$ cat src/rtl/fm_hdmi_ycgen.sv
// fm_hdmi_ycgen: RGB888 to BT.601 limited-range YCbCr 4:2:2 pipeline, 4-clock latency,
// with de/hs/vs delayed to stay aligned with the converted pixels.
module fm_hdmi_ycgen #(
    parameter logic [7:0] P_BLANK_Y = 8'h10,
    parameter logic [7:0] P_BLANK_C = 8'h80,
    parameter bit         P_CLAMP   = 1'b1
) (
    input  logic       clk_v,
    input  logic       rst_x,
    input  logic [7:0] i_r,
    input  logic [7:0] i_g,
    input  logic [7:0] i_b,
    input  logic       i_de,
    input  logic       i_hs,
    input  logic       i_vs,
    output logic [7:0] o_y,
    output logic [7:0] o_c,
    output logic       o_de,
    output logic       o_hs,
    output logic       o_vs
);
    localparam logic signed [17:0] L_Y_LO = P_CLAMP ? 18'sd16  : 18'sd0;
    localparam logic signed [17:0] L_Y_HI = P_CLAMP ? 18'sd235 : 18'sd255;
    localparam logic signed [17:0] L_C_LO = P_CLAMP ? 18'sd16  : 18'sd0;
    localparam logic signed [17:0] L_C_HI = P_CLAMP ? 18'sd240 : 18'sd255;

    logic        [15:0] r_p [0:8];
    logic signed [17:0] r_ys, r_cbs, r_crs;
    logic signed [17:0] w_y, w_cb, w_cr;
    logic        [7:0]  r_y3, r_cb3, r_cr3, r_cr_hold;
    logic        [2:0]  r_de, r_hs, r_vs;
    logic               r_odd;

    function automatic logic [7:0] f_clamp(input logic signed [17:0] v, lo, hi);
        return v < lo ? lo[7:0] : (v > hi ? hi[7:0] : v[7:0]);
    endfunction

    assign w_y  = (r_ys  >>> 8) + 18'sd16;
    assign w_cb = (r_cbs >>> 8) + 18'sd128;
    assign w_cr = (r_crs >>> 8) + 18'sd128;

    always_ff @(posedge clk_v) begin
        if (rst_x) begin
            for (int k = 0; k < 9; k++) r_p[k] <= '0;
            r_ys      <= '0;
            r_cbs     <= '0;
            r_crs     <= '0;
            r_y3      <= '0;
            r_cb3     <= '0;
            r_cr3     <= '0;
            r_cr_hold <= 8'h80;
            r_odd     <= 1'b0;
            r_de      <= '0;
            r_hs      <= '0;
            r_vs      <= '0;
            o_y       <= P_BLANK_Y;
            o_c       <= P_BLANK_C;
            o_de      <= 1'b0;
            o_hs      <= 1'b0;
            o_vs      <= 1'b0;
        end else begin
            r_p[0] <= {8'd0, i_r} * 16'd66;
            r_p[1] <= {8'd0, i_g} * 16'd129;
            r_p[2] <= {8'd0, i_b} * 16'd25;
            r_p[3] <= {8'd0, i_r} * 16'd38;
            r_p[4] <= {8'd0, i_g} * 16'd74;
            r_p[5] <= {8'd0, i_b} * 16'd112;
            r_p[6] <= {8'd0, i_r} * 16'd112;
            r_p[7] <= {8'd0, i_g} * 16'd94;
            r_p[8] <= {8'd0, i_b} * 16'd18;
            r_ys   <= {2'b0, r_p[0]} + {2'b0, r_p[1]} + {2'b0, r_p[2]} + 18'd128;
            r_cbs  <= {2'b0, r_p[5]} - {2'b0, r_p[3]} - {2'b0, r_p[4]} + 18'd128;
            r_crs  <= {2'b0, r_p[6]} - {2'b0, r_p[7]} - {2'b0, r_p[8]} + 18'd128;
            r_y3   <= f_clamp(w_y,  L_Y_LO, L_Y_HI);
            r_cb3  <= f_clamp(w_cb, L_C_LO, L_C_HI);
            r_cr3  <= f_clamp(w_cr, L_C_LO, L_C_HI);
            r_de   <= {r_de[1:0], i_de};
            r_hs   <= {r_hs[1:0], i_hs};
            r_vs   <= {r_vs[1:0], i_vs};
            o_de   <= r_de[2];
            o_hs   <= r_hs[2];
            o_vs   <= r_vs[2];
            // any de=0 cycle parks the phase at even, so each de rise starts with Cb
            if (r_de[2]) begin
                o_y   <= r_y3;
                o_c   <= r_odd ? r_cr_hold : r_cb3;
                r_odd <= ~r_odd;
                if (!r_odd) r_cr_hold <= r_cr3;
            end else begin
                o_y   <= P_BLANK_Y;
                o_c   <= P_BLANK_C;
                r_odd <= 1'b0;
            end
        end
    end
endmodule

$ cat config.mk
export PLATFORM = ihp-sg13g2
export DESIGN_NAME = fm_hdmi_ycgen
export DESIGN_NICKNAME = d
export VERILOG_FILES = /design/src/rtl/fm_hdmi_ycgen.sv
export SDC_FILE = /design/constraint.sdc
export NUM_CORES = 1
export LEC_CHECK = 0
export ABC_AREA = 1
export BUFFER_PORTS_ARGS = -buffer_cell sg13g2_buf_2
export CAP_MARGIN = 20
export CORE_AREA = 25 25 232 235
export DETAILED_ROUTE_END_ITERATION = 8
export DIE_AREA = 0 0 257 260
export PLACE_DENSITY = 0.69
export SETUP_SLACK_MARGIN = 0.3
export SYNTH_ARGS = -nofsm -noshare
export SYNTH_HDL_FRONTEND = slang
export SYNTH_SLANG_ARGS = --single-unit
$ cat constraint.sdc
create_clock -name clk_v -period 2.4 [get_ports clk_v]
set_clock_uncertainty 0.1 [all_clocks]
set_input_delay 0.12 -clock clk_v [delete_from_list [all_inputs] [get_ports clk_v]]
set_output_delay 0.12 -clock clk_v [all_outputs]
set_load 0.01 [all_outputs]
==> results.ini, run 1 <==
[status]
status=finished, violations left
violations=fanout limit

[sta]
tightest_slew_ns=0.289
relSlewSlack=0.885
tns_ns=0
layout_setup_ws_ns=0.168
max_freq_mhz=448
final_max_slew_viol_count=0
min_period_ns=2.23
rsz0062_at_grt=yes
setup_viol=0
drv_fanout=1
finalHoldViolCount=0
min_period_over_period=0.930
hold_ws_ns=0.0644

[route]
vias_per_cell=5.19
antenna_left=0
firstDrtPassIters=4
wl_per_cell_um=18.8
drt_iter0_markers=534
drc=0
vias=11200
routed_wl_um=40600

[synth]
syn-mean-instance-area_um2=13.3
synth_top_cells_by_count=nand2_1, inv_1, dfrbpq_1, nor2_1, a21oi_1
synth_cell_type_count=35
synth_area_leaders=dfrbpq_1, nand2_1, xnor2_1
yosysSeqAreaShare=0.417
synth_most_common_cell=nand2_1
ys_warn_count=2
synth_ff_type=dfrbpq_1
synth.top_cell.area_share=0.417
synth-seq-cells=195
synthCells=1720
synth_area_leader_cell=dfrbpq_1
synth.cell_area_um2=22900

[cts]
cts_buffer_depth=3
cts_buffers=49
cts_root_buf=buf_8
clk_latency_ns=0.39
cts_tree=built
cts.sink_count=195
cts-htree-levels=5
clk_pin_slew_ns=0.03

[critical_path]
cp_top_family=simple AND/OR/NAND/NOR gates
arrival_ns=2.38
start_kind=register
worstPathMaxFanout=3
cpMostUsedCell=buf_1
crit_path_end_kind=register
cp_slowest_stage_delay_ns=0.19
critPathBufInv=11
slowest_stage=dfrbpq_2
crit_required_ns=2.55
path_class=reg -> reg

[die]
die_h_um=260
ios=48
coreArea_um2=42900
taps=0
rows=55
die_w_um=257
start_util=0.533
dieArea_um2=66800

[finish]
final_core_utilization=0.646
areaGrowthSynthToFinish_pct=21.1
fin_nets=2183
fillers=2249
drive_gt1_frac=0.104

[global_routing]
grt_pass1_wl_um=62400
grt_max_degree=17
grt_pass1_vias=10300
grt_antenna_before_repair=0
grt_use_total=0.0784
grt-ovfl-total=0

[pwr]
leakagePower_nw=1100
sequentialPowerShare=0.449
internal_power_mw=8.56
p_sw_mw=3.09
p_clk_frac=0.256
p_per_area_nw_per_um2=420
vdd_ir_drop_max_mv=14.7
comb_power_share=0.295
swShare=0.265

[placement]
hpwl_um=30800
port_buffers=47
pre_cts_slack_ns=0.106
place_congestion=0.482

[min_path]
hp-class=in -> reg

[run]
drv_cap=0

[metrics by stage]
| stage | instances | instance area [um^2] | power (mW) |
|---|---|---|---|
| finish | 2156 | 27700 | 11.6 |
| global route | 2155 | 27700 | 12.3 |
| CTS | 2074 | 26800 | 11.4 |
| detailed placement | 1960 | 24600 | 8.17 |
| global placement | 1960 | 24600 | 8.09 |
| floorplan | 1914 | 24300 | 7.67 |
[state kept, by name, indices dropped and copies added (netlist names), 9 cells and up]
register  cells
r_p         107
r_cbs         9
r_crs         9
r_ys          9
[worst min-delay path, cell delays in order]
cell     delay [ns]
buf_2          0.10
buf_1          0.15
o21ai_1        0.12
nor2b_1        0.03
[kinds of logic after synthesis]
| logic type | Yosys count | share of synthesized area |
|---|---|---|
| AO/OA/AOI/OAI | 263 | 0.108 |
| XOR/XNOR | 172 | 0.109 |
| buffers and inverters | 293 | 0.0802 |
| flip-flops | 195 | 0.417 |
| other | 1 | 0.000317 |
| AND/OR/NAND/NOR | 796 | 0.285 |
[layout by cell type, fill, tap and decap left out, types with 28 or more instances in the layout]
cell type	count
a21oi_1	121
buf_1	155
buf_2	55
buf_8	37
dfrbpq_1	189
dlygate4sd3_1	28
inv_1	233
nand2_1	264
nand2_2	57
nand2b_1	54
nand3_1	71
nor2_1	157
nor2b_1	72
nor3_1	43
o21ai_1	111
tiehi	195
xnor2_1	109
xor2_1	63
[power by group through the flow]
stage          Combinational (mW)  Sequential, mW  Clock, mW
4_1_cts                      3.09            5.24       3.04
6_report                     3.43            5.23       2.98
2_1_floorplan                2.45            5.22          0
5_1_grt                      3.84            5.27       3.20
3_5_place_dp                 2.90            5.27          0
3_3_place_gp                 2.82            5.26          0
[cell type report]
cell class              instances  area [um^2]  share of cell area
repair buffers                244         2200              0.0795
clock buffers                  49         1500              0.0543
flip-flops and latches        195         9560               0.345
clock inverters                 3         16.3            0.000589
tie cells                     195         1420              0.0511
diodes                          1         5.44            0.000196
multi-input cells            1231        11700               0.422
inverters                     238         1310              0.0473
[final timing paths]
kind,startpoint,slack [ns],endpoint,cells past startpoint
max,r_p[0][129],0.17,r_cbs[8],25
min,i_b[6],0.06,r_p[0][138],4
max reg2reg,r_p[0][129],0.17,r_cbs[8],25
min reg2reg,r_vs[1],0.16,r_vs[2],1
[timing repair]
action / CTS / global route
pin swaps: 20 / 70
setup buffers: 34 / 81
resized for setup: 11 / 73
gates cloned: 0 / 0
setup endpoints to repair: 7 / 31
hold buffers: 28 / 0
endpoints found under the hold margin: 47 / 0
[routing by layer]
| layer | vias to the layer above | track usage | wire [um] | share of wire |
|---|---|---|---|---|
| Metal1 | 6197 | - | - | - |
| Metal2 | 4726 | 0.203 | 22600 | 0.56 |
| Metal3 | 257 | 0.118 | 16300 | 0.40 |
| Metal4 | 0 | 0.00115 | 1650 | 0.041 |
| Metal5 | - | 0 | 0 | 0 |
Note: power is estimated with default switching activity, not from simulation.
==> inputs of run 2 (changes only) <==
--- a/config.mk
+++ b/config.mk
@@ -11,7 +11,7 @@
 export CORE_AREA = 25 25 232 235
 export DETAILED_ROUTE_END_ITERATION = 8
 export DIE_AREA = 0 0 257 260
-export PLACE_DENSITY = 0.69
+export PLACE_DENSITY_LB_ADDON = 0.12
 export SETUP_SLACK_MARGIN = 0.3
 export SYNTH_ARGS = -nofsm -noshare
 export SYNTH_HDL_FRONTEND = slang
==> run 2 against run 1 <==
  * The flow still finishes with violations (fanout limit)
  * Critical path depth decreased by 1
  * Global-route usage grew 0.16 points
  * Cell count shrank 2.4%
  * Clock power is essentially flat
  * Sequential power about the same
  * Sequential cell count did not move
  * Sequential share of layout area is 0.53 points higher
  * Register-to-register slack improved by 0.08 ns
  * Via count decreased by 1.6%
==> results.ini, run 2 (synthesized netlist as in run 1, its figures left out) <==
[status]
status=finished, violations left  ; unchanged
violations=fanout limit  ; unchanged

[route]
routedLengthmetal2_um=22300  ; was 22,600 um
wl_metal4_um=1790  ; was 1650 um
wl_metal3_um=16700  ; was 16,300 um
routed_wl_um=40800  ; was 40,600 um
vias_per_cell=5.23  ; was 5.19
firstDrtPassIters=5  ; was 4
top_layer=Metal5  ; was Metal4
wl_per_cell_um=19.4  ; was 18.8 um
drc=0  ; unchanged
antenna_left=0  ; unchanged
drt_iter0_markers=506  ; was 534
vias=11000  ; was 11,200

[critical_path]
cp_slowest_stage_delay_ns=0.20  ; was 0.19 ns
arrival_ns=2.30  ; was 2.38 ns
cpMostUsedCell=nand2_2  ; was buf_1
critPathBufInv=2  ; was 11
crit_chain=xnor2_1 -> nand2_2 -> nand2_2 -> nand2_2 -> nand2_2 -> nand2_2 -> nand2_2 -> nand3_1 -> buf_1 -> buf_2 -> nand3_1 -> nand3_1 -> nand3_1 -> a21oi_2 -> nor2_2 -> nor2b_2 -> nor2b_2 -> nor2_2 -> nor2b_2 -> nand2_2 -> nand3_1 -> nand3_1 -> nand2_2 -> nor2b_2
slowest_stage=dfrbpq_2  ; unchanged
worstPathMaxFanout=4  ; was 3
start_kind=register  ; unchanged
path_class=reg -> reg  ; unchanged
r2r_slack_ns=0.25  ; was 0.17 ns
cp_top_family=simple AND/OR/NAND/NOR gates  ; unchanged
crit_required_ns=2.55  ; about the same
reg2reg_from=r_p[0][129]  ; unchanged
crit_path_end_kind=register  ; unchanged
startpoint=r_p[0][129]  ; unchanged

[sta]
min_period_over_period=0.896  ; was 0.930
relSlewSlack=0.888  ; was 0.885
layout_setup_ws_ns=0.251  ; was 0.168 ns
final_max_slew_viol_count=0  ; unchanged
tns_ns=0  ; unchanged
min_period_ns=2.15  ; was 2.23 ns
rsz0062_at_grt=yes  ; unchanged
tightest_slew_ns=0.280  ; was 0.289 ns
drv_fanout=1  ; unchanged
max_freq_mhz=465  ; was 448 MHz
setup_viol=0  ; unchanged
hold_ws_ns=0.0225  ; was 0.0644 ns
finalHoldViolCount=0  ; unchanged

[die]
dieArea_um2=66800  ; unchanged
die_w_um=257  ; unchanged
start_util=0.533  ; unchanged
rows=55  ; unchanged
die_h_um=260  ; unchanged
taps=0  ; unchanged
ios=48  ; unchanged
coreArea_um2=42900  ; unchanged

[min_path]
worstHoldStart=i_r[3]  ; was i_b[6]
hp-class=in -> reg  ; unchanged

[pwr]
leakagePower_nw=1110  ; was 1100 nW
vdd_ir_drop_max_mv=9.95  ; was 14.7 mV
p_per_area_nw_per_um2=421  ; was 420 nW/um^2

[global_routing]
grt_pass1_vias=10400  ; was 10,300
grt_antenna_before_repair=0  ; unchanged
grt_use_total=0.0799  ; was 0.0784
grt_pass1_wl_um=63800  ; was 62,400 um
grt-ovfl-total=0  ; unchanged
grt_max_degree=17  ; unchanged

[finish]
multi_input_area_um2=11700  ; about the same
drive_gt1_frac=0.101  ; was 0.104
regMostFlops=r_p  ; unchanged
final_core_utilization=0.636  ; was 0.646
mostFrequentLayoutCell=nand2_1  ; unchanged
seqCellArea_um2=9560  ; about the same
areaGrowthSynthToFinish_pct=19.3  ; was 21.1%
fillers=2338  ; was 2,249
antenna_cells=0  ; was 1
fin_nets=2133  ; was 2,183
largest_register_ffs=107  ; unchanged
mostFrequentLayoutCells=nand2_1, inv_1, tiehi  ; unchanged
final_cells=2105  ; was 2,156

[run]
drv_cap=0  ; unchanged

[placement]
port_buffers=47  ; unchanged
place_inst=1960  ; unchanged
place_congestion=0.482  ; about the same
pre_cts_slack_ns=0.142  ; was 0.106 ns
hpwl_um=31800  ; was 30,800 um

[cts]
cts_buffer_depth=3  ; unchanged
cts_buffers=49  ; unchanged
clk_latency_ns=0.38  ; was 0.39 ns
cts_tree=built  ; unchanged
clk_pin_slew_ns=0.03  ; about the same
cts.sink_count=195  ; unchanged
cts-htree-levels=5  ; unchanged
cts_root_buf=buf_8  ; unchanged

==> run 2: changes by cell type in the layout (fill, tap and decap cells not counted), moves of 3 or more <==
| cell | previous run | this run |
|---|---|---|
| a21oi_1 | 121 | 118 |
| a21oi_2 | 5 | 8 |
| buf_1 | 155 | 110 |
| buf_2 | 55 | 52 |
| nand2_1 | 264 | 273 |
| nand2_2 | 57 | 48 |
==> run 2: path summary, 6_finish.rpt <==
kind,to,depth (start not counted)
worst max register to register,r_cbs[15],24
worst min register to register,r_hs[2],1
worst min-delay path,r_p[0][10],3
worst max-delay path,r_cbs[15],24
==> run 2: layout make-up <==
type                    count  area share
clock inverters             3    0.000598
tie cells                 195      0.0519
multi-input cells        1231       0.428
repair buffers            194      0.0659
flip-flops and latches    195       0.350
clock buffers              49      0.0551
inverters                 238      0.0480
==> run 2: stage by stage <==
| step | instance area [um^2] | power, mW |
|---|---|---|
| 2_1_floorplan | 24300 | 7.67 |
| 3_3_place_gp | 24600 | 8.11 |
| 3_5_place_dp | 24600 | 8.18 |
| 4_1_cts | 26700 | 11.3 |
| 5_1_grt | 27300 | 12.1 |
| 6_report | 27300 | 11.5 |
==> run 2: worst min-delay path: stages <==
cell and delay, ns:
buf_2 0.08, a21oi_1 0.13, a21oi_1 0.12
==> run 2: timing repair <==
item                                    in CTS  in global routing
pin swaps                                   13                 48
setup buffers                               29                 37
hold buffers                                24                  3
resized for setup                            7                 66
endpoints found under the setup margin       8                 31
endpoints found under the hold margin       52                  2
==> run 2: report_power, final <==
part,internal (mW),switching (mW)
clock,1.98,0.983
combinational,1.41,1.88
sequential,5.08,0.156
total,8.47,3.02
==> run 2: per-layer routing <==
layer | vias up | track usage
Metal2 | 4652 | 0.204
Metal1 | 6095 | -
Metal5 | - | 0
Metal4 | 5 | 0.00134
Metal3 | 249 | 0.122
==> inputs of run 3 (changes only) <==
--- a/config.mk
+++ b/config.mk
@@ -11,6 +11,7 @@
 export CORE_AREA = 25 25 232 235
 export DETAILED_ROUTE_END_ITERATION = 8
 export DIE_AREA = 0 0 257 260
+export MAX_ROUTING_LAYER = Metal4
 export PLACE_DENSITY_LB_ADDON = 0.12
 export SETUP_SLACK_MARGIN = 0.3
 export SYNTH_ARGS = -nofsm -noshare
==> run 3 against run 2 <==
  * The flow still finishes with violations (fanout limit)
  * Maximum frequency decreased by 0.40%
  * Die area unchanged
  * Hold slack got worse by 0.011 ns
  * Combinational power about the same
  * Sequential cell count unchanged
  * Routed wire length about the same
  * Sequential power about the same
  * Clock power about the same
  * Core utilization about the same
  * Largest power group unchanged
==> results.ini, run 3 (synthesized netlist as in run 1, its figures left out) <==
[placement]
place_congestion=0.593  ; was 0.482
place_inst=1960  ; unchanged
hpwl_um=31800  ; unchanged
pre_cts_slack_ns=0.142  ; unchanged
port_buffers=47  ; unchanged

[finish]
fin_nets=2134  ; was 2,133
mostFrequentLayoutCells=nand2_1, inv_1, tiehi  ; unchanged
areaGrowthSynthToFinish_pct=19.2  ; was 19.3%
mostFrequentLayoutCell=nand2_1  ; unchanged
regMostFlops=r_p  ; unchanged
fillers=2342  ; was 2,338
largest_register_ffs=107  ; unchanged
drive_gt1_frac=0.103  ; was 0.101
final_cells=2106  ; was 2,105
antenna_cells=0  ; unchanged

[critical_path]
worstPathMaxFanout=4  ; unchanged
arrival_ns=2.31  ; was 2.30 ns
crit_path_end_kind=register  ; unchanged
rr_worst_depth=22  ; was 24
crit_required_ns=2.55  ; about the same
start_kind=register  ; unchanged
path_class=reg -> reg  ; unchanged

[pwr]
comb_power_share=0.286  ; about the same
leakagePower_nw=1110  ; about the same
internal_power_mw=8.47  ; about the same
vdd_ir_drop_max_mv=8.74  ; was 9.95 mV
p_per_area_nw_per_um2=421  ; about the same
sequentialPowerShare=0.456  ; about the same
p_clk_frac=0.258  ; about the same
p_sw_mw=3.01  ; was 3.02 mW
swShare=0.262  ; was 0.263

[global_routing]
grt_pass1_vias=10500  ; was 10,400
grt_use_total=0.110  ; was 0.0799
grt_pass1_wl_um=64000  ; was 63,800 um
grt-ovfl-total=0  ; unchanged
grt_max_degree=17  ; unchanged
grt_antenna_before_repair=0  ; unchanged

[route]
vias_per_cell=5.24  ; was 5.23
wl_per_cell_um=19.4  ; about the same
vias=11000  ; about the same
routedLengthmetal2_um=22400  ; was 22,300 um
wl_metal3_um=16900  ; was 16,700 um
routed_wl_um=40800  ; about the same
wl_metal4_um=1560  ; was 1790 um
drt_iter0_markers=539  ; was 506
firstDrtPassIters=5  ; unchanged
antenna_left=0  ; unchanged
drc=0  ; unchanged

[cts]
cts_buffer_depth=3  ; unchanged
cts_tree=built  ; unchanged
cts_root_buf=buf_8  ; unchanged
cts.sink_count=195  ; unchanged
cts_buffers=49  ; unchanged
clk_latency_ns=0.37  ; was 0.38 ns
clk_pin_slew_ns=0.03  ; about the same
cts-htree-levels=5  ; unchanged

[sta]
min_period_over_period=0.899  ; was 0.896
drv_fanout=1  ; unchanged
max_freq_mhz=463  ; was 465 MHz
min_period_ns=2.16  ; was 2.15 ns
finalHoldViolCount=0  ; unchanged
relSlewSlack=0.887  ; was 0.888
layout_setup_ws_ns=0.242  ; was 0.251 ns
tns_ns=0  ; unchanged
hold_ws_ns=0.0119  ; was 0.0225 ns
setup_viol=0  ; unchanged
rsz0062_at_grt=yes  ; unchanged
final_max_slew_viol_count=0  ; unchanged
tightest_slew_ns=0.283  ; was 0.280 ns

[status]
violations=fanout limit  ; unchanged
status=finished, violations left  ; unchanged

[die]
die_h_um=260  ; unchanged
taps=0  ; unchanged
coreArea_um2=42900  ; unchanged
dieArea_um2=66800  ; unchanged
rows=55  ; unchanged
start_util=0.533  ; unchanged
ios=48  ; unchanged
die_w_um=257  ; unchanged

[run]
drv_cap=0  ; unchanged

[min_path]
hp-class=in -> reg  ; unchanged
min_path_cells=3  ; unchanged

## run 3: path summary, 6_finish.rpt
kind            endpoint        start  slack, ns
max            r_cbs[10]  r_p[0][129]       0.24
min          r_p[0][114]       i_g[1]       0.01
max reg2reg    r_cbs[10]  r_p[0][129]       0.24
min reg2reg      r_hs[2]      r_hs[1]       0.16
## run 3: final cells by class
type | count | area (um^2) | area share
tie | 195 | 1420 | 0.0519
multi-input combinational | 1231 | 11700 | 0.429
clock buffer | 49 | 1500 | 0.0551
clock inverter | 3 | 16.3 | 0.000599
sequential | 195 | 9560 | 0.351
inverter | 238 | 1310 | 0.0481
timing repair buffer | 195 | 1770 | 0.0650
## run 3: power by group through the flow
stage                     logic (mW)  registers [mW]  clock network, mW
after detailed placement        2.91            5.28                  0
after floorplan                 2.45            5.22                  0
after global placement          2.84            5.27                  0
final                           3.28            5.24               2.96
after global routing            3.69            5.27               3.17
after CTS                       3.06            5.24               3.02
## run 3: worst max-delay path, cell delays in order (launching register included)
cell and delay, ns:
dfrbpq_2 0.21, xnor2_1 0.12, nand2_2 0.07, nand2_2 0.04, nand2_2 0.05, nand2_2 0.04
nand2_2 0.07, nand2_2 0.06, nand3_1 0.11, buf_1 0.10, buf_2 0.08, nand3_1 0.05
nand3_1 0.13, nand3_1 0.11, a21oi_2 0.10, buf_1 0.08, buf_1 0.06, buf_1 0.06
buf_1 0.06, buf_1 0.06, buf_1 0.07, a21oi_1 0.08, nor2b_1 0.12
## run 3: routing by layer
metal,global-route usage,up-vias,share of wire
Metal1,-,6096,-
Metal2,0.203,4692,0.55
Metal3,0.123,243,0.41
Metal4,0.00134,0,0.038
Metal5,-,-,0
## run 3: metrics by stage
step	power [mW]	utilization	cell area (um^2)
floorplan	7.67	-	24300
global placement	8.11	0.573	24600
detailed placement	8.18	0.573	24600
CTS	11.3	0.623	26700
global route	12.1	0.636	27300
finish	11.5	0.636	27300
## run 3: what timing repair did
item,4_1_cts,5_1_grt
endpoints found under the hold margin,52,0
pin swaps,13,48
setup buffers,29,41
resized for setup,7,71
hold buffers,24,0
setup endpoints to repair,8,33
